The PDK used here is ASAP7 with modified .lib files: the timing, capacitance and power values were changed, while the .lef, .gds and wire RC files are unchanged. All results below are for the modified .lib, and differ from what the original PDK gives.

### src/rtl/s_pe_out_sink.sv
// s_pe_out_sink
//   Collects a job of len results from the last PE of the array and re-emits
//   them as a ready/valid stream. Results land in a small FIFO. The array is
//   stalled (pea_ready_o=0) whenever the FIFO is full or no job is running.
//   The final result of a job carries a last tag. done_o pulses for one cycle
//   after that tagged entry has been handed downstream.
//
// Handshakes:
//   PE side:         a result moves when pe_valid_i && pea_ready_o at a rising
//                    edge. The producer holds pe_res_i/pe_valid_i while stalled.
//                    pea_ready_o comes from registered state only.
//   Downstream side: a beat moves when m_valid_o && m_ready_i at a rising edge.
//                    m_data_o/m_last_o are held while m_valid_o && !m_ready_i.
//
// Ports:
//   clk_i, rst_n_i       clock (rising edge), async active-low reset
//   start_i, len_i       job start pulse and result count (used only in IDLE)
//   pe_res_i, pe_valid_i result input from the PE array
//   pea_ready_o          array advance enable (stall control)
//   m_data_o, m_valid_o, m_ready_i, m_last_o   downstream stream
//   busy_o, done_o       job status (busy in RUN/DRAIN, done pulse)
//   stall_cycles_o       RUN cycles spent with the array stalled
//   state_o              FSM state for debug (0 IDLE, 1 RUN, 2 DRAIN, 3 DONE)
//
// Build option:
//   S_PE_OUT_SINK_STALL_CNT_EN  enables the saturating stall counter. When it
//                               is undefined, stall_cycles_o is tied to 0.

package pea_pkg;
  localparam int N_BITS = 32;
endpackage

module s_pe_out_sink #(
  parameter int N_BITS     = pea_pkg::N_BITS,
  parameter int FIFO_DEPTH = 4
) (
  input  logic              clk_i,
  input  logic              rst_n_i,
  input  logic              start_i,
  input  logic [15:0]       len_i,
  input  logic [N_BITS-1:0] pe_res_i,
  input  logic              pe_valid_i,
  output logic              pea_ready_o,
  output logic [N_BITS-1:0] m_data_o,
  output logic              m_valid_o,
  input  logic              m_ready_i,
  output logic              m_last_o,
  output logic              busy_o,
  output logic              done_o,
  output logic [31:0]       stall_cycles_o,
  output logic [1:0]        state_o
);

  localparam int AW = $clog2(FIFO_DEPTH);

  typedef enum logic [1:0] {
    IDLE  = 2'd0,
    RUN   = 2'd1,
    DRAIN = 2'd2,
    DONE  = 2'd3
  } state_t;

  state_t state_q, state_d;

  logic [AW-1:0]     wr_ptr_q, rd_ptr_q;
  logic [AW:0]       count_q;
  logic [15:0]       len_q, acc_cnt_q;
  logic [N_BITS-1:0] data_mem [FIFO_DEPTH];
  logic [FIFO_DEPTH-1:0] last_mem;

  logic fifo_full, fifo_empty, push, pop, start_acc, last_acc;

  assign fifo_full  = (count_q == (AW+1)'(FIFO_DEPTH));
  assign fifo_empty = (count_q == '0);

  // Depends only on state_q and count_q, so no path from pe_valid_i or m_ready_i.
  assign pea_ready_o = (state_q == RUN) && !fifo_full;
  assign push        = pe_valid_i && pea_ready_o;
  assign m_valid_o   = !fifo_empty;
  assign pop         = m_valid_o && m_ready_i;
  assign start_acc   = (state_q == IDLE) && start_i;
  // This accept brings the count up to len. It carries the last tag.
  assign last_acc    = push && ((acc_cnt_q + 16'd1) == len_q);

  // Force the outputs to 0 when the FIFO is empty. Then the unreset storage
  // never shows on the outputs after reset.
  assign m_data_o = m_valid_o ? data_mem[rd_ptr_q] : '0;
  assign m_last_o = m_valid_o && last_mem[rd_ptr_q];

  assign busy_o  = (state_q == RUN) || (state_q == DRAIN);
  assign done_o  = (state_q == DONE);
  assign state_o = state_q;

  always_comb begin
    state_d = state_q;
    case (state_q)
      IDLE:    if (start_i) state_d = (len_i == 16'd0) ? DONE : RUN;
      RUN:     if (last_acc) state_d = DRAIN;
      DRAIN:   if (pop && m_last_o) state_d = DONE;
      DONE:    state_d = IDLE;
      default: state_d = IDLE;
    endcase
  end

  always_ff @(posedge clk_i or negedge rst_n_i) begin
    if (!rst_n_i) begin
      state_q   <= IDLE;
      wr_ptr_q  <= '0;
      rd_ptr_q  <= '0;
      count_q   <= '0;
      len_q     <= '0;
      acc_cnt_q <= '0;
    end else begin
      state_q <= state_d;
      if (start_acc) begin
        len_q     <= len_i;
        acc_cnt_q <= '0;
      end else if (push) begin
        acc_cnt_q <= acc_cnt_q + 16'd1;
      end
      // The pointers wrap naturally because FIFO_DEPTH is a power of two.
      if (push) wr_ptr_q <= wr_ptr_q + 1'b1;
      if (pop)  rd_ptr_q <= rd_ptr_q + 1'b1;
      case ({push, pop})
        2'b10:   count_q <= count_q + 1'b1;
        2'b01:   count_q <= count_q - 1'b1;
        default: count_q <= count_q;
      endcase
    end
  end

  // FIFO storage. It has no reset because m_valid_o gates every read.
  always_ff @(posedge clk_i) begin
    if (push) begin
      data_mem[wr_ptr_q] <= pe_res_i;
      last_mem[wr_ptr_q] <= last_acc;
    end
  end

`ifdef S_PE_OUT_SINK_STALL_CNT_EN
  logic [31:0] stall_q;

  always_ff @(posedge clk_i or negedge rst_n_i) begin
    if (!rst_n_i) begin
      stall_q <= '0;
    end else if (start_acc) begin
      stall_q <= '0;
    end else if ((state_q == RUN) && !pea_ready_o && (stall_q != 32'hFFFF_FFFF)) begin
      stall_q <= stall_q + 32'd1;
    end
  end

  assign stall_cycles_o = stall_q;
`else
  assign stall_cycles_o = '0;
`endif

endmodule

### config.mk
export PLATFORM = asap7
export DESIGN_NAME = s_pe_out_sink
export DESIGN_NICKNAME = d
export VERILOG_FILES = /design/src/rtl/s_pe_out_sink.sv
export SDC_FILE = /design/constraint.sdc
export NUM_CORES = 1
export LEC_CHECK = 0
export ABC_CLOCK_PERIOD_IN_PS = 800
export CAP_MARGIN = 30
export CORE_MARGIN = 1.2
export CORE_UTILIZATION = 27
export CORNER = WC
export DETAILED_ROUTE_END_ITERATION = 8
export DONT_BUFFER_PORTS = 1
export GPL_ROUTABILITY_DRIVEN = 0
export GPL_TIMING_DRIVEN = 0
export HOLD_SLACK_MARGIN = 2.0
export PLACE_DENSITY = 0.53
export SLEW_MARGIN = 20
export SYNTH_ARGS = -nofsm -noshare
export SYNTH_HDL_FRONTEND = slang
export SYNTH_SLANG_ARGS = --single-unit
export WC_NLDM_LIB_FILES = /design/modified/asap7sc7p5t_AO_RVT_SS_nldm_211120.lib /design/modified/asap7sc7p5t_INVBUF_RVT_SS_nldm_220122.lib /design/modified/asap7sc7p5t_OA_RVT_SS_nldm_211120.lib /design/modified/asap7sc7p5t_SIMPLE_RVT_SS_nldm_211120.lib /design/modified/asap7sc7p5t_SEQ_RVT_SS_nldm_220123.lib
### constraint.sdc
# times in ps, capacitances in fF
create_clock -name clk_i -period 800 [get_ports clk_i]
set_input_delay 40 -clock clk_i [delete_from_list [all_inputs] [get_ports clk_i]]
set_output_delay 40 -clock clk_i [all_outputs]
set_load 0.5 [all_outputs]
### asap7_excerpts/config.mk
# Excerpt of asap7/config.mk
# The design's config.mk overrides what is set with ?=.
export DONT_USE_CELLS          = *x1p*_ASAP7* *xp*_ASAP7*
export DONT_USE_CELLS          += SDF* ICG*
export IO_PLACER_H             ?= M4
export IO_PLACER_V             ?= M5
export PLACE_DENSITY ?= 0.60
export MIN_ROUTING_LAYER       ?= M2
export MIN_CLK_ROUTING_LAYER   ?= M4
export MAX_ROUTING_LAYER       ?= M7
### asap7_excerpts/tech.lef
# Excerpt of asap7/lef/asap7_tech_1x_201209.lef
LAYER M2
  TYPE ROUTING ;
  DIRECTION HORIZONTAL ;
  WIDTH 0.018 ;
  PITCH 0.045 0.036 ;
END M2
LAYER M3
  TYPE ROUTING ;
  DIRECTION VERTICAL ;
  PITCH 0.036 ;
  WIDTH 0.018 ;
END M3
LAYER M4
  TYPE ROUTING ;
  DIRECTION HORIZONTAL ;
  PITCH 0.048 ;
  WIDTH 0.024 ;
END M4
LAYER M5
  TYPE ROUTING ;
  DIRECTION VERTICAL ;
  PITCH 0.048 ;
  WIDTH 0.024 ;
END M5
LAYER M6
  TYPE ROUTING ;
  DIRECTION HORIZONTAL ;
  PITCH 0.064 ;
  WIDTH 0.032 ;
END M6
LAYER M7
  TYPE ROUTING ;
  DIRECTION VERTICAL ;
  PITCH 0.064 ;
  WIDTH 0.032 ;
  TYPE ROUTING ;
  DIRECTION VERTICAL ;
END M7
# Excerpt of asap7/lef/asap7sc7p5t_28_R_1x_220121a.lef
SITE asap7sc7p5t
  CLASS CORE ;
  SIZE 0.054 BY 0.270 ;
END asap7sc7p5t
### asap7_excerpts/setRC.tcl
# Excerpt of asap7/setRC.tcl
# kohm/um and fF/um, for estimates until the routed wires are extracted.
set_layer_rc -layer M2 -resistance 4.62311E-02 -capacitance 1.84542E-01
set_layer_rc -layer M3 -resistance 3.63251E-02 -capacitance 1.53955E-01
set_layer_rc -layer M4 -resistance 2.03083E-02 -capacitance 1.89434E-01
set_layer_rc -layer M5 -resistance 1.93005E-02 -capacitance 1.71593E-01
set_layer_rc -layer M6 -resistance 1.18619E-02 -capacitance 1.76146E-01
set_layer_rc -layer M7 -resistance 1.25311E-02 -capacitance 1.47030E-01
set_wire_rc -signal -resistance 3.23151E-02 -capacitance 1.73323E-01
set_wire_rc -clock -resistance 5.13971E-02 -capacitance 1.44549E-01
### asap7_excerpts/modified/cells.lib
/* modified .lib (not the original values) */
/* An excerpt, not the whole library; the values are the modified ones that the flow read. Cells:
   for some kinds of gate, the type with the most total area after synthesis of run 1. Some cells of
   the worst setup path after layout of run 1 are included. Delay tables are given for some arcs of
   that path, cut to the rows and columns near its slews and loads. Of an arc's conditions, only
   those that set its delay on the path are kept. The other tables are samples, cut to their first
   index points. Units and nominal conditions, the same in each file, are given once. Other cells,
   attributes and tables are omitted. */
/* /design/modified/asap7sc7p5t_AO_RVT_SS_nldm_211120.lib (modified) */
library (asap7sc7p5t_AO_RVT_SS_nldm_211120) {
  delay_model : table_lookup;
  capacitive_load_unit (1,ff);
  leakage_power_unit : "1pW";
  time_unit : "1ps";
  voltage_unit : "1V";
  input_threshold_pct_fall : 50;
  input_threshold_pct_rise : 50;
  nom_voltage : 0.63;
  output_threshold_pct_fall : 50;
  output_threshold_pct_rise : 50;
  slew_lower_threshold_pct_fall : 10;
  slew_lower_threshold_pct_rise : 10;
  slew_upper_threshold_pct_fall : 90;
  slew_upper_threshold_pct_rise : 90;
  lu_table_template (delay_template_7x7_x1) {
    variable_1 : input_net_transition;
    variable_2 : total_output_net_capacitance;
  }
  power_lut_template (power_template_7x7_x1) {
    variable_1 : input_transition_time;
    variable_2 : total_output_net_capacitance;
  }
  cell (AO21x1_ASAP7_75t_R) {
    area : 0.08748;
    leakage_power () {
      value : 733.962;
    }
    pin (Y) {
      direction : output;
      function : "(A1 * A2) + (B)";
      internal_power () {
        related_pin : "B";
        when : "(!A1 * !A2)";
        rise_power (power_template_7x7_x1) {
          index_1 ("5, 10, 20");
          index_2 ("0.72, 1.44");
          values ( \
            "0.0577972, 0.0596932", \
            "0.056123, 0.0580924", \
            "0.0530448, 0.0547873" \
          );
        }
      }
    }
    pin (A1) {
      direction : input;
      capacitance : 0.540231;
    }
    pin (A2) {
      direction : input;
      capacitance : 0.554665;
    }
    pin (B) {
      direction : input;
      capacitance : 0.555598;
    }
  }
  cell (AO21x2_ASAP7_75t_R) {
    area : 0.10206;
    pin (Y) {
      direction : output;
      function : "(A1 * A2) + (B)";
      timing () {
        related_pin : "A2";
        timing_sense : positive_unate;
        timing_type : combinational;
        cell_fall (delay_template_7x7_x1) {
          index_1 ("20, 40, 80");
          index_2 ("1.44, 2.88, 5.76");
          values ( \
            "52.5639, 59.5489, 71.019", \
            "60.7551, 67.7066, 78.807", \
            "74.3523, 81.6075, 93.4023" \
          );
        }
      }
    }
    pin (A1) {
      direction : input;
      capacitance : 0.540701;
    }
    pin (A2) {
      direction : input;
      capacitance : 0.55617;
    }
    pin (B) {
      direction : input;
      capacitance : 0.556802;
    }
  }
  cell (AO22x1_ASAP7_75t_R) {
    area : 0.13122;
    pin (Y) {
      direction : output;
      function : "(A1 * A2) + (B1 * B2)";
      timing () {
        related_pin : "B1";
        timing_sense : positive_unate;
        timing_type : combinational;
        when : "(!A1 * A2 * B2)";
        cell_fall (delay_template_7x7_x1) {
          index_1 ("20, 40, 80");
          index_2 ("0.72, 1.44, 2.88");
          values ( \
            "54.7252, 61.4216, 72.5964", \
            "63.1671, 69.898, 80.9974", \
            "77.3199, 84.2181, 95.5467" \
          );
        }
      }
    }
    pin (A1) {
      direction : input;
      capacitance : 0.364786;
    }
    pin (A2) {
      direction : input;
      capacitance : 0.399713;
    }
    pin (B1) {
      direction : input;
      capacitance : 0.388301;
    }
    pin (B2) {
      direction : input;
      capacitance : 0.41515;
    }
  }
}
/* /design/modified/asap7sc7p5t_INVBUF_RVT_SS_nldm_220122.lib (modified) */
library (asap7sc7p5t_INVBUF_RVT_SS_nldm_211120) {
  lu_table_template (delay_template_7x7_x1) {
    variable_1 : input_net_transition;
    variable_2 : total_output_net_capacitance;
  }
  cell (BUFx2_ASAP7_75t_R) {
    area : 0.0729;
    leakage_power () {
      value : 1357.85;
    }
    pin (Y) {
      direction : output;
      function : "A";
      timing () {
        related_pin : "A";
        timing_sense : positive_unate;
        timing_type : combinational;
        cell_rise (delay_template_7x7_x1) {
          index_1 ("5, 10, 20");
          index_2 ("1.44, 2.88, 5.76");
          values ( \
            "18.3053, 22.2786, 29.5241", \
            "19.7281, 23.7192, 30.8901", \
            "22.4228, 26.3778, 33.6299" \
          );
        }
      }
    }
    pin (A) {
      direction : input;
      capacitance : 0.37481;
    }
  }
  cell (INVx1_ASAP7_75t_R) {
    area : 0.04374;
    leakage_power () {
      value : 332.364;
    }
    pin (Y) {
      direction : output;
      function : "!A";
      timing () {
        related_pin : "A";
        timing_sense : negative_unate;
        timing_type : combinational;
        cell_rise (delay_template_7x7_x1) {
          index_1 ("5, 10");
          index_2 ("0.72, 1.44, 2.88");
          values ( \
            "10.1348, 14.9158, 24.3563", \
            "11.9396, 16.7536, 26.2049" \
          );
        }
      }
    }
    pin (A) {
      direction : input;
      capacitance : 0.416712;
    }
  }
}
/* /design/modified/asap7sc7p5t_OA_RVT_SS_nldm_211120.lib (modified) */
library (asap7sc7p5t_OA_RVT_SS_nldm_211120) {
  lu_table_template (delay_template_7x7_x1) {
    variable_1 : input_net_transition;
    variable_2 : total_output_net_capacitance;
  }
  cell (OA211x2_ASAP7_75t_R) {
    area : 0.11664;
    leakage_power () {
      value : 897.888;
    }
    pin (Y) {
      direction : output;
      function : "(A1 * B * C) + (A2 * B * C)";
      timing () {
        related_pin : "A1";
        timing_sense : positive_unate;
        timing_type : combinational;
        cell_rise (delay_template_7x7_x1) {
          index_1 ("5, 10");
          index_2 ("1.44, 2.88");
          values ( \
            "37.0772, 43.4712", \
            "38.437, 44.8153" \
          );
        }
      }
    }
    pin (A1) {
      direction : input;
      capacitance : 0.393691;
    }
    pin (A2) {
      direction : input;
      capacitance : 0.418821;
    }
    pin (B) {
      direction : input;
      capacitance : 0.3175;
    }
    pin (C) {
      direction : input;
      capacitance : 0.326386;
    }
  }
}
/* /design/modified/asap7sc7p5t_SIMPLE_RVT_SS_nldm_211120.lib (modified) */
library (asap7sc7p5t_SIMPLE_RVT_SS_nldm_211120) {
  lu_table_template (delay_template_7x7_x1) {
    variable_1 : input_net_transition;
    variable_2 : total_output_net_capacitance;
  }
  power_lut_template (power_template_7x7_x1) {
    variable_1 : input_transition_time;
    variable_2 : total_output_net_capacitance;
  }
  cell (AND2x2_ASAP7_75t_R) {
    area : 0.08748;
    leakage_power () {
      value : 1400.25;
    }
    pin (Y) {
      direction : output;
      function : "(A * B)";
      timing () {
        related_pin : "A";
        timing_sense : positive_unate;
        timing_type : combinational;
        cell_rise (delay_template_7x7_x1) {
          index_1 ("5, 10");
          index_2 ("1.44, 2.88");
          values ( \
            "19.8321, 23.8087", \
            "20.8315, 24.8061" \
          );
        }
      }
    }
    pin (A) {
      direction : input;
      capacitance : 0.366947;
    }
    pin (B) {
      direction : input;
      capacitance : 0.402118;
    }
  }
  cell (NAND2x1_ASAP7_75t_R) {
    area : 0.08748;
    leakage_power () {
      value : 499.751;
    }
    pin (Y) {
      direction : output;
      function : "(!A) + (!B)";
      timing () {
        related_pin : "A";
        timing_sense : negative_unate;
        timing_type : combinational;
        cell_rise (delay_template_7x7_x1) {
          index_1 ("5, 10");
          index_2 ("0.72, 1.44, 2.88");
          values ( \
            "11.926, 15.7076, 23.1114", \
            "13.236, 17.05, 24.4845" \
          );
        }
      }
    }
    pin (A) {
      direction : input;
      capacitance : 0.712172;
    }
    pin (B) {
      direction : input;
      capacitance : 0.711822;
    }
  }
  cell (NOR2x1_ASAP7_75t_R) {
    area : 0.08748;
    leakage_power () {
      value : 473.385;
    }
    pin (Y) {
      direction : output;
      function : "(!A * !B)";
      timing () {
        related_pin : "A";
        timing_sense : negative_unate;
        timing_type : combinational;
        cell_rise (delay_template_7x7_x1) {
          index_1 ("5, 10, 20");
          index_2 ("0.72, 1.44, 2.88");
          values ( \
            "9.62184, 12.8304, 19.1775", \
            "10.748, 13.9804, 20.3536", \
            "12.6975, 15.954, 22.366" \
          );
        }
      }
      internal_power () {
        related_pin : "B";
        rise_power (power_template_7x7_x1) {
          index_1 ("5, 10");
          index_2 ("0.72, 1.44, 2.88");
          values ( \
            "0.11281, 0.114451, 0.115353", \
            "0.109785, 0.111754, 0.113402" \
          );
        }
      }
    }
    pin (A) {
      direction : input;
      capacitance : 0.68635;
    }
    pin (B) {
      direction : input;
      capacitance : 0.697627;
    }
  }
  cell (OR4x1_ASAP7_75t_R) {
    area : 0.10206;
    leakage_power () {
      value : 454.498;
    }
    pin (Y) {
      direction : output;
      function : "(A) + (B) + (C) + (D)";
      timing () {
        related_pin : "B";
        timing_sense : positive_unate;
        timing_type : combinational;
        cell_fall (delay_template_7x7_x1) {
          index_1 ("40, 80");
          index_2 ("0.72, 1.44, 2.88, 5.76");
          values ( \
            "80.1276, 88.5227, 101.973, 124.236", \
            "90.5133, 99.1067, 112.698, 134.991" \
          );
        }
      }
      timing () {
        related_pin : "C";
        timing_sense : positive_unate;
        timing_type : combinational;
        cell_fall (delay_template_7x7_x1) {
          index_1 ("80, 160, 320");
          index_2 ("0.72, 1.44, 2.88");
          values ( \
            "91.1903, 99.7101, 113.234", \
            "103.014, 111.931, 126.168", \
            "122.465, 132.022, 147.038" \
          );
        }
      }
    }
    pin (A) {
      direction : input;
      capacitance : 0.46535;
    }
    pin (B) {
      direction : input;
      capacitance : 0.428299;
    }
    pin (C) {
      direction : input;
      capacitance : 0.424917;
    }
    pin (D) {
      direction : input;
      capacitance : 0.440955;
    }
  }
  cell (OR5x2_ASAP7_75t_R) {
    area : 0.13122;
    pin (Y) {
      direction : output;
      function : "(A) + (B) + (C) + (D) + (E)";
      timing () {
        related_pin : "B";
        timing_sense : positive_unate;
        timing_type : combinational;
        cell_fall (delay_template_7x7_x1) {
          index_1 ("10, 20, 40");
          index_2 ("2.88, 5.76");
          values ( \
            "117.645, 134.419", \
            "120.05, 136.806", \
            "124.933, 141.673" \
          );
        }
      }
    }
    pin (A) {
      direction : input;
      capacitance : 0.405198;
    }
    pin (B) {
      direction : input;
      capacitance : 0.362941;
    }
    pin (C) {
      direction : input;
      capacitance : 0.361554;
    }
    pin (D) {
      direction : input;
      capacitance : 0.363523;
    }
    pin (E) {
      direction : input;
      capacitance : 0.395238;
    }
  }
  cell (TIEHIx1_ASAP7_75t_R) {
    area : 0.04374;
    leakage_power () {
      value : 0.440123;
    }
    pin (H) {
      direction : output;
      function : "1";
    }
  }
  cell (XNOR2x2_ASAP7_75t_R) {
    area : 0.16038;
    leakage_power () {
      value : 1836.78;
    }
    pin (Y) {
      direction : output;
      function : "(A * B) + (!A * !B)";
      timing () {
        related_pin : "A";
        timing_sense : positive_unate;
        timing_type : combinational;
        when : "B";
        cell_rise (delay_template_7x7_x1) {
          index_1 ("5, 10, 20");
          index_2 ("1.44, 2.88");
          values ( \
            "42.2159, 50.0069", \
            "43.9679, 51.7616", \
            "47.421, 55.2004" \
          );
        }
      }
    }
    pin (A) {
      direction : input;
      capacitance : 0.775884;
    }
    pin (B) {
      direction : input;
      capacitance : 0.73856;
    }
  }
}
/* /design/modified/asap7sc7p5t_SEQ_RVT_SS_nldm_220123.lib (modified) */
library (asap7sc7p5t_SEQ_RVT_SS_nldm_220123) {
  lu_table_template (delay_template_7x7) {
    variable_1 : input_net_transition;
    variable_2 : total_output_net_capacitance;
  }
  power_lut_template (passive_power_template_7x1) {
    variable_1 : input_transition_time;
  }
  cell (DFFASRHQNx1_ASAP7_75t_R) {
    area : 0.37908;
    pin (QN) {
      direction : output;
      function : "IQN";
      timing () {
        related_pin : "CLK";
        timing_sense : non_unate;
        timing_type : rising_edge;
        cell_fall (delay_template_7x7) {
          index_1 ("10, 20");
          index_2 ("2.88, 5.76, 11.52");
          values ( \
            "137.475, 164.172, 206.684", \
            "142.263, 168.971, 211.458" \
          );
        }
      }
    }
    pin (CLK) {
      direction : input;
      capacitance : 0.329826;
    }
    pin (D) {
      direction : input;
      capacitance : 0.401136;
    }
    pin (RESETN) {
      direction : input;
      capacitance : 0.535059;
    }
    pin (SETN) {
      direction : input;
      capacitance : 0.780072;
    }
    ff (IQN,IQNN) {
      clear : "!SETN";
      clocked_on : "CLK";
      next_state : "!D";
      preset : "!RESETN";
    }
  }
  cell (DFFHQNx1_ASAP7_75t_R) {
    area : 0.2916;
    leakage_power () {
      value : 1353.74;
    }
    pin (QN) {
      direction : output;
      function : "IQN";
    }
    pin (CLK) {
      direction : input;
      capacitance : 0.339445;
      internal_power () {
        when : "(!D * !QN)";
        fall_power (passive_power_template_7x1) {
          index_1 ("5, 10, 20");
          values ( \
            "0.32945, 0.327915, 0.324924" \
          );
        }
      }
    }
    pin (D) {
      direction : input;
      capacitance : 0.398792;
    }
    ff (IQN,IQNN) {
      clocked_on : "CLK";
      next_state : "!D";
    }
  }
}
# results with the modified .lib
After elaboration in Yosys (flattened, before gate mapping)
Memory sizes are Yosys's and may differ from the RTL's.
Index checks and enable logic that the tools add are counted.
Widths: inputs -> output; s select.
- add/sub/neg operators: 5
- mux-type cells: 16
- equal/unequal tests: 10
- order comparisons: 3
- reduce and logical (&&, ||, !) cells: 17
- operator list (kind ; number):
    $mux 16 ; 2
    $mux 32 ; 1
    $add 16x1->16 const B ; 1
    $eq 16x16->1 ; 1
    $logic_not 16->1 ; 1
    $logic_and 1x1->1 ; 8
    $mux 2 ; 4
    $pmux 2 s4 ; 1
    $eq 2x2->1 const B ; 3
    $lt 2x3->1 const B ; 2
    $pmux 3 s2 ; 1
    $add 2x1->2 const B ; 2
    $bwmux 4 ; 1
    $eq 2x1->1 const B ; 2
    $mux 1 ; 4
    $ne 2x2->1 const B ; 2
    $reduce_bool 2->1 ; 2
    $add 3x1->3 const B ; 1
    $eq 3x3->1 const B ; 1
    $logic_not 3->1 ; 1
    $reduce_and 3->1 ; 1
    $sub 3x1->3 const B ; 1
    $bmux 1 s2 ; 1
    $demux 1 s2 ; 1
    5 further kinds ; 6
- bits in registers: 45
- bits in writable memories: 128
- input bits: 53
- output and inout bits: 71
- memories kept: 1
- word-level logic and storage cells: 59
- memory list (memory ; depth ; width ; rd ports ; clocked after Yosys merged registers in ; write ports ; RTL line ; RTL):
    data_mem ; 4 ; 32 ; 1 ; 0 ; 1 ; 68 ; logic [N_BITS-1:0] data_mem [FIFO_DEPTH];

Depth between registers and ports, before layout
Gate-level depths: netlist of run 1.
- depth in word-level cells: 7
- depth in mapped cells: 10
- depth with buffers taken out: 6

Least setup slack after synthesis of run 1
Ideal clock, no wire load.
- path type: flip-flop to flip-flop
- start point: register acc_cnt_q[2]
- end point: register state_q[0], in the netlist state_o[0]
- clock period less this slack: 669.2 ps
- arrival: 652.3 ps
- setup time: 16.9 ps
- path slack: 130.8 ps
- stages on the path, launching flop included: 7
- path buffers: 0
- required time: 783.1 ps
- cell sequence: DFFASRHQNx1 > OR4x1 > OR4x1 > OR4x1 > AO22x1 > OR5x2 > AO21x2
- word-level cells in the longest chain between the ends: 5
- ends and longest elaborated chain (element ; RTL line ; RTL):
    start, declared ; 67 ; logic [15:0] len_q, acc_cnt_q;
    start signal, assigned ; 119 ; acc_cnt_q <= acc_cnt_q + 16'd1;
    $add 16x1->16 ; 83 ; assign last_acc = push && ((acc_cnt_q + 16'd1) == len_q);
    $eq 16x16->1 ; 83 ;
    $logic_and 1x1->1 ; 83 ;
    $ne 2x2->1 (no source line) ; n/a ;
    $reduce_and 3->1 (no source line) ; n/a ;
    end signal, assigned ; 114 ; state_q <= state_d;
    end, declared ; 63 ; state_t state_q, state_d;
Every way passes these cells.
A chain may end at the register's enable or synchronous reset.

Worst setup path after layout of run 1
Same ends and word-level chain as after synthesis.

The excerpt's cells in the synthesized netlist of run 1
- instances and area (cell type ; number ; area (um2)):
    DFFHQNx1 ; 132 ; 38.491
    DFFASRHQNx1 ; 41 ; 15.542
    AO21x1 ; 165 ; 14.434
    NOR2x1 ; 119 ; 10.410
    OA211x2 ; 69 ; 8.048
    BUFx2 ; 105 ; 7.654
    NAND2x1 ; 78 ; 6.823
    INVx1 ; 85 ; 3.718
    AND2x2 ; 40 ; 3.499
    XNOR2x2 ; 21 ; 3.368
    OR4x1 ; 12 ; 1.225
    OR5x2 ; 2 ; 0.262
    AO22x1 ; 1 ; 0.131
    AO21x2 ; 1 ; 0.102
    TIEHIx1 ; 1 ; 0.044
    types not in the excerpt (19) ; 122 ; 13.224
    all cells ; 994 ; 126.977

Cell delays on the worst setup path of the routed design of run 1
Extracted parasitics: loads include the wires, and delays are computed at the effective capacitance, not at the whole load.
- path type: flip-flop to flip-flop
- launch clock arrival: 74.0 ps
- arcs (cell type ; pins ; transitions ; wire delay to the input (ps) ; input transition (ps) ; fanout ; output load (fF) ; arc delay (ps)):
    DFFASRHQNx1 ; CLK->QN ; rise->fall ; 0.0 ; 13.0 ; 7 ; 4.33 ; 152.1
    OR4x1 ; C->Y ; fall->fall ; 0.3 ; 99.8 ; 3 ; 1.92 ; 107.2
    OR4x1 ; B->Y ; fall->fall ; 0.4 ; 49.2 ; 5 ; 3.79 ; 111.3
    OR4x1 ; B->Y ; fall->fall ; 0.4 ; 73.2 ; 1 ; 0.54 ; 86.6
    AO22x1 ; B1->Y ; fall->fall ; 0.0 ; 28.2 ; 2 ; 1.31 ; 63.6
    OR5x2 ; B->Y ; fall->fall ; 0.2 ; 30.9 ; 3 ; 3.81 ; 127.9
    AO21x2 ; A2->Y ; fall->fall ; 0.5 ; 62.3 ; 1 ; 0.45 ; 63.4
- arrival: 787.9 ps
- required time: 857.5 ps
- path slack: 69.6 ps

# results with the modified .lib
==> results.json, run 1 <==
{
  "dp_cells": 1223,
  "layout-drive-gt1-share_pct": 35.9,
  "clkLatencyLatePin_ps": 74,
  "synth-seq-cells": 173,
  "start_kind": "flop",
  "synth_top_area_cell": "DFFHQNx1",
  "fin_setup_tns_ps": 0,
  "irDropWorstVdd_uv": 3010,
  "vias_per_cell": 6.58,
  "ys_seq_area_share_pct": 42.6,
  "vias": 8874,
  "ys_top_cells_by_area": "DFFHQNx1, DFFASRHQNx1, AO21x1, NOR2x1, OA211x2",
  "avgSynthCellArea_um2": 0.128,
  "maxCapViolCount": 0,
  "io_pins": 124,
  "ys_top_cells_by_count": "AO21x1, DFFHQNx1, NOR2x1, BUFx2, INVx1",
  "clkSinkCount": 173,
  "critPathMaxStageDelay_ps": 152,
  "cp.required_ps": 857,
  "cp_max_fo": 7,
  "cp-end-kind": "flop",
  "final_cells": 1348,
  "setup_violations": 0,
  "finalNetCount": 1231,
  "synth.most_common_cell": "AO21x1",
  "core_um2": 461,
  "critPathMostFrequentCell": "OR4x1",
  "grt_pass1_wl_um": 4500,
  "cts_root_buffer": "BUFx8",
  "hold_viol_final": 0,
  "arrival_ps": 788,
  "path_clk_slew_ps": 13,
  "ant_nets": 0,
  "cts_tree": "built",
  "initial_core_util_pct": 27.6,
  "syn_inst": 994,
  "route.m3.wl_um": 1390,
  "yosysWarnings": 1,
  "status": "finished, final reports clean",
  "fillers": 2160,
  "ff2ff_setup_slack_ps": 70,
  "post_cts_resized": 0,
  "p_leak_nw": 845,
  "clockBufferDepth": 2,
  "avgRoutedWirePerCell_um": 2.22,
  "final_util_pct": 32.3,
  "critical_path_class": "flop to flop",
  "die_width_um": 24.1,
  "yosysTopAreaCellShare_pct": 30.3,
  "netlist_area_um2": 127,
  "dpl.hpwl_um": 2120,
  "htree_num_levels": 4,
  "die_area_um2": 580,
  "route.detailed.drc": 0,
  "synth.distinct_cells": 34,
  "pwr_density_cell_nw_per_um2": 6530,
  "finalClockSkew_ps": 5.89,
  "routed_wl_um": 3000,
  "fin_crit_sh_pct": 91.3,
  "grt_max_degree": 23,
  "antennaDiodeCount": 0,
  "areaGrowthSynthToFinish_pct": 17.1,
  "clock.fmax_mhz": 1370,
  "drt_first_pass_iters": 4,
  "drt-m2-wl_um": 1260,
  "track_usage_pct": 6.19,
  "io_buffers": 0,
  "detail_route.iter0.violations": 163,
  "cts_setup_buffers": 0,
  "grt_pass1_vias": 7954,
  "worst_slew_pin_slew_ps": 124,
  "min_period_ps": 730,
  "die_h_um": 24.1,
  "slew_headroom_pct": 61.3,
  "hold_path.class": "primary input to flop",
  "rows": 79,
  "wl_m4_um": 232,
  "cts_made_buffers": 17,
  "gr-total-overflow": 0,
  "synthArstFlopShare_pct": 23.7,
  "rsz0062_at_grt": "false",
  "crit_chain": "OR4x1 > OR4x1 > OR4x1 > AO22x1 > OR5x2 > AO21x2",
  "ys.flop_type": "DFFHQNx1",
  "drv_slew": 0,
  "cp_slowest_cell": "DFFASRHQNx1"
}
[cell usage in the layout, fill, tap and decap left out, types with 2 or more instances in the layout]
cell type	instances
BUFx2	199
AO21x1	165
DFFHQNx1	132
NOR2x1	119
INVx1	85
NAND2x1	78
OA211x2	69
OA21x2	45
DFFASRHQNx1	41
TIEHIx1	41
AND2x2	40
TIELOx1	32
XNOR2x2	21
OAI21x1	18
BUFx16f	16
AND3x1	15
OR4x1	12
OR3x1	9
XOR2x2	6
OR2x2	5
BUFx6f	4
OR5x1	4
NOR3x1	4
INVx5	4
INVx3	4
AND4x1	2
OR5x2	2
AOI21x1	2
BUFx4f	2
CKINVDCx5p33	2
[worst max-delay path, delay by kind of cell (launching register included)]
family,cells,cell delay [ps]
flops,1,152
simple gates,4,433
compound gates,2,127
[through the flow]
stage               power (W)  hold WS [ps]  worst slack, ps  instance area [um^2]
finish               0.000970          4.78             69.6                   149
global route          0.00102          2.01             54.7                   149
CTS                  0.000980          2.00             69.9                   148
detailed placement   0.000778          4.88             75.3                   135
global placement     0.000775          4.98             75.4                   135
floorplan            0.000702          3.28              131                   130
[path summary, 6_finish.rpt]
path / start / endpoint / depth (start not counted)
setup / recovery: acc_cnt_q[2] / state_o[0] / 6
hold / removal: pe_res_i[9] / data_mem[2][9] / 2
setup reg to reg: acc_cnt_q[2] / state_o[0] / 6
hold reg to reg: last_mem[1] / last_mem[1] / 3
max in group asynchronous: rst_n_i / len_q[10] / 5
min in group asynchronous: rst_n_i / acc_cnt_q[3] / 4
[final cells by class]
type	count	area, um^2	share of cell area (%)
Tap cell	158	4.61	3.10
Clock inverter	12	1.57	1.06
Buffer	110	8.33	5.60
Multi-Input combinational cell	624	60.8	40.9
Timing Repair Buffer	94	6.85	4.61
Sequential cell	173	54.0	36.3
Tie cell	73	3.19	2.15
Clock buffer	19	5.54	3.73
Inverter	85	3.72	2.50
[kinds of logic after synthesis]
family	Yosys count	synth area share, %
AOI/OAI and AO/OA	303	23.6
and+or+nand+nor	293	20.8
buffers and inverters	195	9.48
DFF	173	42.6
xor gates and xnor gates	28	3.55
other	2	0.0689
[layer usage]
layer	vias to the layer above	part of all wire (%)	global-route usage, %
M7	-	0	0
M6	0	0	0
M5	0	3.7	1.78
M4	90	7.7	2.20
M3	422	46	11.8
M2	4821	42	14.5
M1	3541	-	-
[state kept, by name, indices dropped and copies added (netlist names)]
name       flops
data_mem     128
acc_cnt_q     16
len_q         16
last_mem       4
count_q        3
rd_ptr_q       2
state_o        2
wr_ptr_q       2
[power breakdown]
group	internal, W	switching (W)
Sequential	0.000272	0.0000518
Combinational	0.000236	0.000231
Clock	0.000106	0.0000720
[repair_timing]
action | in CTS | in global routing
setup endpoints to repair | 0 | 0
hold buffers | 86 | 8
hold endpoints to repair | 186 | 13
Power figures use the tool's default switching activity.
==> run 2: changes to the inputs <==
GPL_TIMING_DRIVEN = default   (was 0)
# results with the modified .lib
==> results.json, run 2 (same netlist as run 1, synthesis figures left out) <==
{
  "critPathTopFamily": "simple AND/OR/NAND/NOR gates",
  "rows": 79,
  "fin_setup_tns_ps": 0,
  "hold_path.class": "primary input to flop",
  "areaGrowthSynthToFinish_pct": 15.0,
  "post_cts_resized": 0,
  "arrival_ps": 781,
  "path_clk_slew_ps": 13,
  "drt_first_pass_iters": 4,
  "irDropWorstVdd_uv": 2890,
  "finalNetCount": 1174,
  "critPathMaxStageDelay_ps": 149,
  "core_um2": 461,
  "setup_violations": 0,
  "status": "finished, final reports clean",
  "worst_slew_pin_slew_ps": 180,
  "clock.fmax_mhz": 1350,
  "seqCellArea_um2": 54.0,
  "reg.largest.list": "data_mem (128), acc_cnt_q (16), len_q (16)",
  "fillers": 2092,
  "multiInputGateArea_um2": 60.8,
  "clkLatencyLatePin_ps": 76,
  "crit_buf_inv": 0,
  "grt_pass1_wl_um": 4150,
  "min_period_ps": 738,
  "antennaDiodeCount": 0,
  "vias_per_cell": 6.56,
  "final_util_pct": 31.7,
  "cts_root_buffer": "BUFx8",
  "layout_commonest_cell": "AO21x1",
  "cp-end-kind": "flop",
  "htree_num_levels": 4,
  "cts_tree": "built",
  "pwr_density_cell_nw_per_um2": 6660,
  "dpl.hpwl_um": 1680,
  "gr-total-overflow": 0,
  "initial_core_util_pct": 27.6,
  "layout-drive-gt1-share_pct": 32.8,
  "clkSinkCount": 173,
  "routed_wl_um": 2670,
  "finalClockSkew_ps": 5.93,
  "die_width_um": 24.1,
  "ant_nets": 0,
  "io_buffers": 0,
  "slew_headroom_pct": 43.8,
  "final_cell_mix": "AO21x1, DFFHQNx1, BUFx2",
  "start_kind": "flop",
  "grt_pass1_vias": 7887,
  "track_usage_pct": 5.69,
  "die_area_um2": 580,
  "dpl_cell_area_um2": 129,
  "crit_chain": "OR4x1 > OR3x1 > XNOR2x1 > OR5x1 > OR5x2 > OAI21x1",
  "fin_crit_sh_pct": 92.3,
  "detail_route.iter0.violations": 187,
  "clockBufferDepth": 2,
  "cts_made_buffers": 17,
  "cp_slowest_cell": "DFFASRHQNx1",
  "hold_slack_ps": 5.80,
  "cp_max_fo": 8,
  "drv_slew": 0,
  "cp.required_ps": 843,
  "design_area_um2": 146,
  "io_pins": 124,
  "maxCapViolCount": 0,
  "finalPower_w": 0.000972,
  "grt_max_degree": 69,
  "route.detailed.drc": 0,
  "regMostFlops": "data_mem",
  "hold_viol_final": 0,
  "rsz0062_at_grt": "false",
  "largest_reg_flops": 128,
  "critical_path_class": "flop to flop",
  "vias": 8472,
  "die_h_um": 24.1,
  "avgRoutedWirePerCell_um": 2.07,
  "p_leak_nw": 803
}
==> run 2: cell types whose count changed in the layout (fill, tap and decap cells not counted), sizes merged <==
cell / delta
CKINVDC: -1
BUF: -56
INV: +1
==> run 2: worst paths after layout <==
path / endpoint / depth (start not counted) / startpoint / slack, ps
worst max-delay path: last_mem[0] / 6 / acc_cnt_q[2] / 62
worst min-delay path: acc_cnt_q[6] / 2 / pe_valid_i / 6
worst max register to register: last_mem[0] / 6 / acc_cnt_q[2] / 62
worst min register to register: last_mem[1] / 3 / last_mem[1] / 107
max in group asynchronous: rd_ptr_q[0] / 3 / rst_n_i / 738
min in group asynchronous: len_q[0] / 3 / rst_n_i / 12
==> run 2: layer usage <==
metal	vias up	global-route usage (%)	wire, um
M7	-	0	0
M6	0	0	0
M5	0	2.03	95
M4	93	2.23	190
M3	354	10.4	1200
M2	4597	13.4	1190
M1	3428	-	-
==> run 2: area by class of cell <==
cell class | count | share of cell area (%)
timing repair buffer | 147 | 8.34
clock buffer | 20 | 4.06
sequential | 173 | 37.0
clock inverter | 12 | 1.03
tie | 73 | 2.19
inverter | 85 | 2.56
tap | 158 | 3.16
multi-input combinational | 624 | 41.7
==> run 2: power breakdown <==
group          switching (W)  internal (W)
registers          0.0000557      0.000272
logic               0.000218      0.000236
clock network      0.0000739      0.000115
==> run 2: timing repair <==
action,CTS,global route
setup buffers,0,0
hold buffers,125,2
hold endpoints to repair,187,3
setup endpoints to repair,0,0
==> run 2: metrics by stage <==
stage / std cells / setup slack, ps
6_report: 1292 / 61.6
5_1_grt: 1292 / 38.6
4_1_cts: 1290 / 58.1
3_5_place_dp: 1133 / 58.6
3_3_place_gp: 1133 / 64.0
2_1_floorplan: 1065 / 131
==> run 3: changes to the inputs <==
CELL_PAD_IN_SITES_DETAIL_PLACEMENT = 2   (was default)
CELL_PAD_IN_SITES_GLOBAL_PLACEMENT = 2   (was default)
PLACE_DENSITY = 0.68   (was 0.53)
# results with the modified .lib
==> results.json, run 3 (same netlist as run 1, synthesis figures left out) <==
{
  "routed_wl_um": 2970,
  "maxCapViolCount": 0,
  "reg.largest.list": "data_mem (128), acc_cnt_q (16), len_q (16)",
  "clkLatencyLatePin_ps": 80,
  "io_pins": 124,
  "route.detailed.drc": 0,
  "design_area_um2": 146,
  "fin_crit_sh_pct": 91.7,
  "arrival_ps": 793,
  "clock.fmax_mhz": 1360,
  "worst_slew_pin_slew_ps": 250,
  "crit_chain": "OR4x1 > BUFx6f > OR4x1 > OR4x1 > AO22x1 > OR5x2 > AO21x2",
  "cp_slowest_cell": "DFFASRHQNx1",
  "core_um2": 461,
  "fin_setup_tns_ps": 0,
  "rows": 79,
  "layout-drive-gt1-share_pct": 33.0,
  "critPathMostFrequentCell": "OR4x1",
  "io_buffers": 0,
  "cts_root_buffer": "BUFx8",
  "finalClockSkew_ps": 9.38,
  "ant_nets": 0,
  "r2r_start": "acc_cnt_q[2]",
  "setup_violations": 0,
  "vias": 8619,
  "pwr_density_cell_nw_per_um2": 6670,
  "drt_first_pass_iters": 4,
  "path_clk_slew_ps": 13,
  "grt_pass1_vias": 8636,
  "grt_pass1_wl_um": 4580,
  "cts_tree": "built",
  "cp_max_fo": 12,
  "crit_end": "state_o[0]",
  "vias_per_cell": 6.66,
  "start_kind": "flop",
  "antennaDiodeCount": 0,
  "cp-end-kind": "flop",
  "post_cts_resized": 0,
  "status": "finished, final reports clean",
  "irDropWorstVdd_uv": 2760,
  "avgRoutedWirePerCell_um": 2.29,
  "hold_path.class": "primary input to async pin",
  "p_leak_nw": 802,
  "finalNetCount": 1179,
  "die_h_um": 24.1,
  "critical_path_class": "flop to flop",
  "dpl_cell_area_um2": 129,
  "slew_headroom_pct": 21.9,
  "gr-total-overflow": 0,
  "htree_num_levels": 4,
  "cp.required_ps": 859,
  "hold_viol_final": 0,
  "regMostFlops": "data_mem",
  "r2r-end": "state_o[0]",
  "dpl.hpwl_um": 1850,
  "die_width_um": 24.1,
  "drv_slew": 0,
  "grt_max_degree": 93,
  "cts_made_buffers": 17,
  "final_cell_mix": "AO21x1, BUFx2, DFFHQNx1",
  "areaGrowthSynthToFinish_pct": 14.7,
  "die_area_um2": 580,
  "reg2reg_depth": 7,
  "track_usage_pct": 6.31,
  "min_period_ps": 734,
  "initial_core_util_pct": 27.6,
  "largest_reg_flops": 128,
  "finalPower_w": 0.000971,
  "clockBufferDepth": 2,
  "layout_commonest_cell": "AO21x1",
  "rsz0062_at_grt": "false",
  "ff2ff_setup_slack_ps": 66,
  "detail_route.iter0.violations": 149,
  "critPathMaxStageDelay_ps": 152,
  "crit_start": "acc_cnt_q[2]",
  "clkSinkCount": 173
}
-- run 3: changes by cell type in the layout (fill, tap and decap cells not counted) --
cell          previous run  this run
INVx6                    2         1
INVx8                    3         0
CKINVDCx5p33             1         0
BUFx2                  128       133
INVx3                    3         5
INVx2                    1         2
-- run 3: worst max-delay path, delay by kind of cell (launching register included) --
kind	cells	cell delay, ps
flops	1	152
buf+inv	1	29
simple gates	4	407
compound gates	2	121
-- run 3: report_power, final --
| part | switching, W | total, W | leakage, nW | internal (W) |
|---|---|---|---|---|
| clock | 0.0000684 | 0.000181 | 99.2 | 0.000113 |
| sequential | 0.0000570 | 0.000330 | 210 | 0.000272 |
| combinational | 0.000222 | 0.000461 | 493 | 0.000238 |
| total | 0.000347 | 0.000971 | 802 | 0.000623 |
-- run 3: stage by stage --
stage	std cells	hold slack [ps]	util (%)	setup slack, ps
3_3_place_gp	1133	5.32	28.1	79.5
4_1_cts	1289	2.02	31.5	69.1
5_1_grt	1295	2.55	31.6	45.7
2_1_floorplan	1065	3.28	-	131
3_5_place_dp	1133	5.23	28.1	74.5
6_report	1295	4.11	31.6	66.1
-- run 3: how the worst min path moves through the flow --
stage / start / end / cells after the start / slack (ps)
CTS: pe_res_i[14] / data_mem[1][14] / 2 / 2
global route: len_i[5] / len_q[5] / 3 / 3
global placement: rst_n_i / len_q[1] / 0 / 5
detailed placement: rst_n_i / len_q[1] / 0 / 5
floorplan: rst_n_i / acc_cnt_q[0] / 0 / 3
finish: rst_n_i / len_q[1] / 3 / 4
-- run 3: cell type report --
| class | count | area, um^2 |
|---|---|---|
| clock inverters | 10 | 0.831 |
| clock buffers | 20 | 5.93 |
| fillers | 2566 | 315 |
| well taps | 158 | 4.61 |
| tie cells | 73 | 3.19 |
| repair buffers | 152 | 12.5 |
| multi-input cells | 624 | 60.8 |
| flip-flops and latches | 173 | 54.0 |
| inverters | 85 | 3.73 |
-- run 3: layer usage --
layer,up-vias,share of wire [%],wire length [um],global-route usage [%]
M1,3436,-,-,-
M2,4813,42,1260,13.6
M3,277,48,1440,12.8
M4,93,5.9,176,2.59
M5,0,3.3,97,1.82
M6,0,0,0,0
M7,-,0,0,0
-- run 3: timing repair --
item,CTS,global route
hold buffers,126,6
setup buffers,0,0
endpoints found under the hold margin,187,9
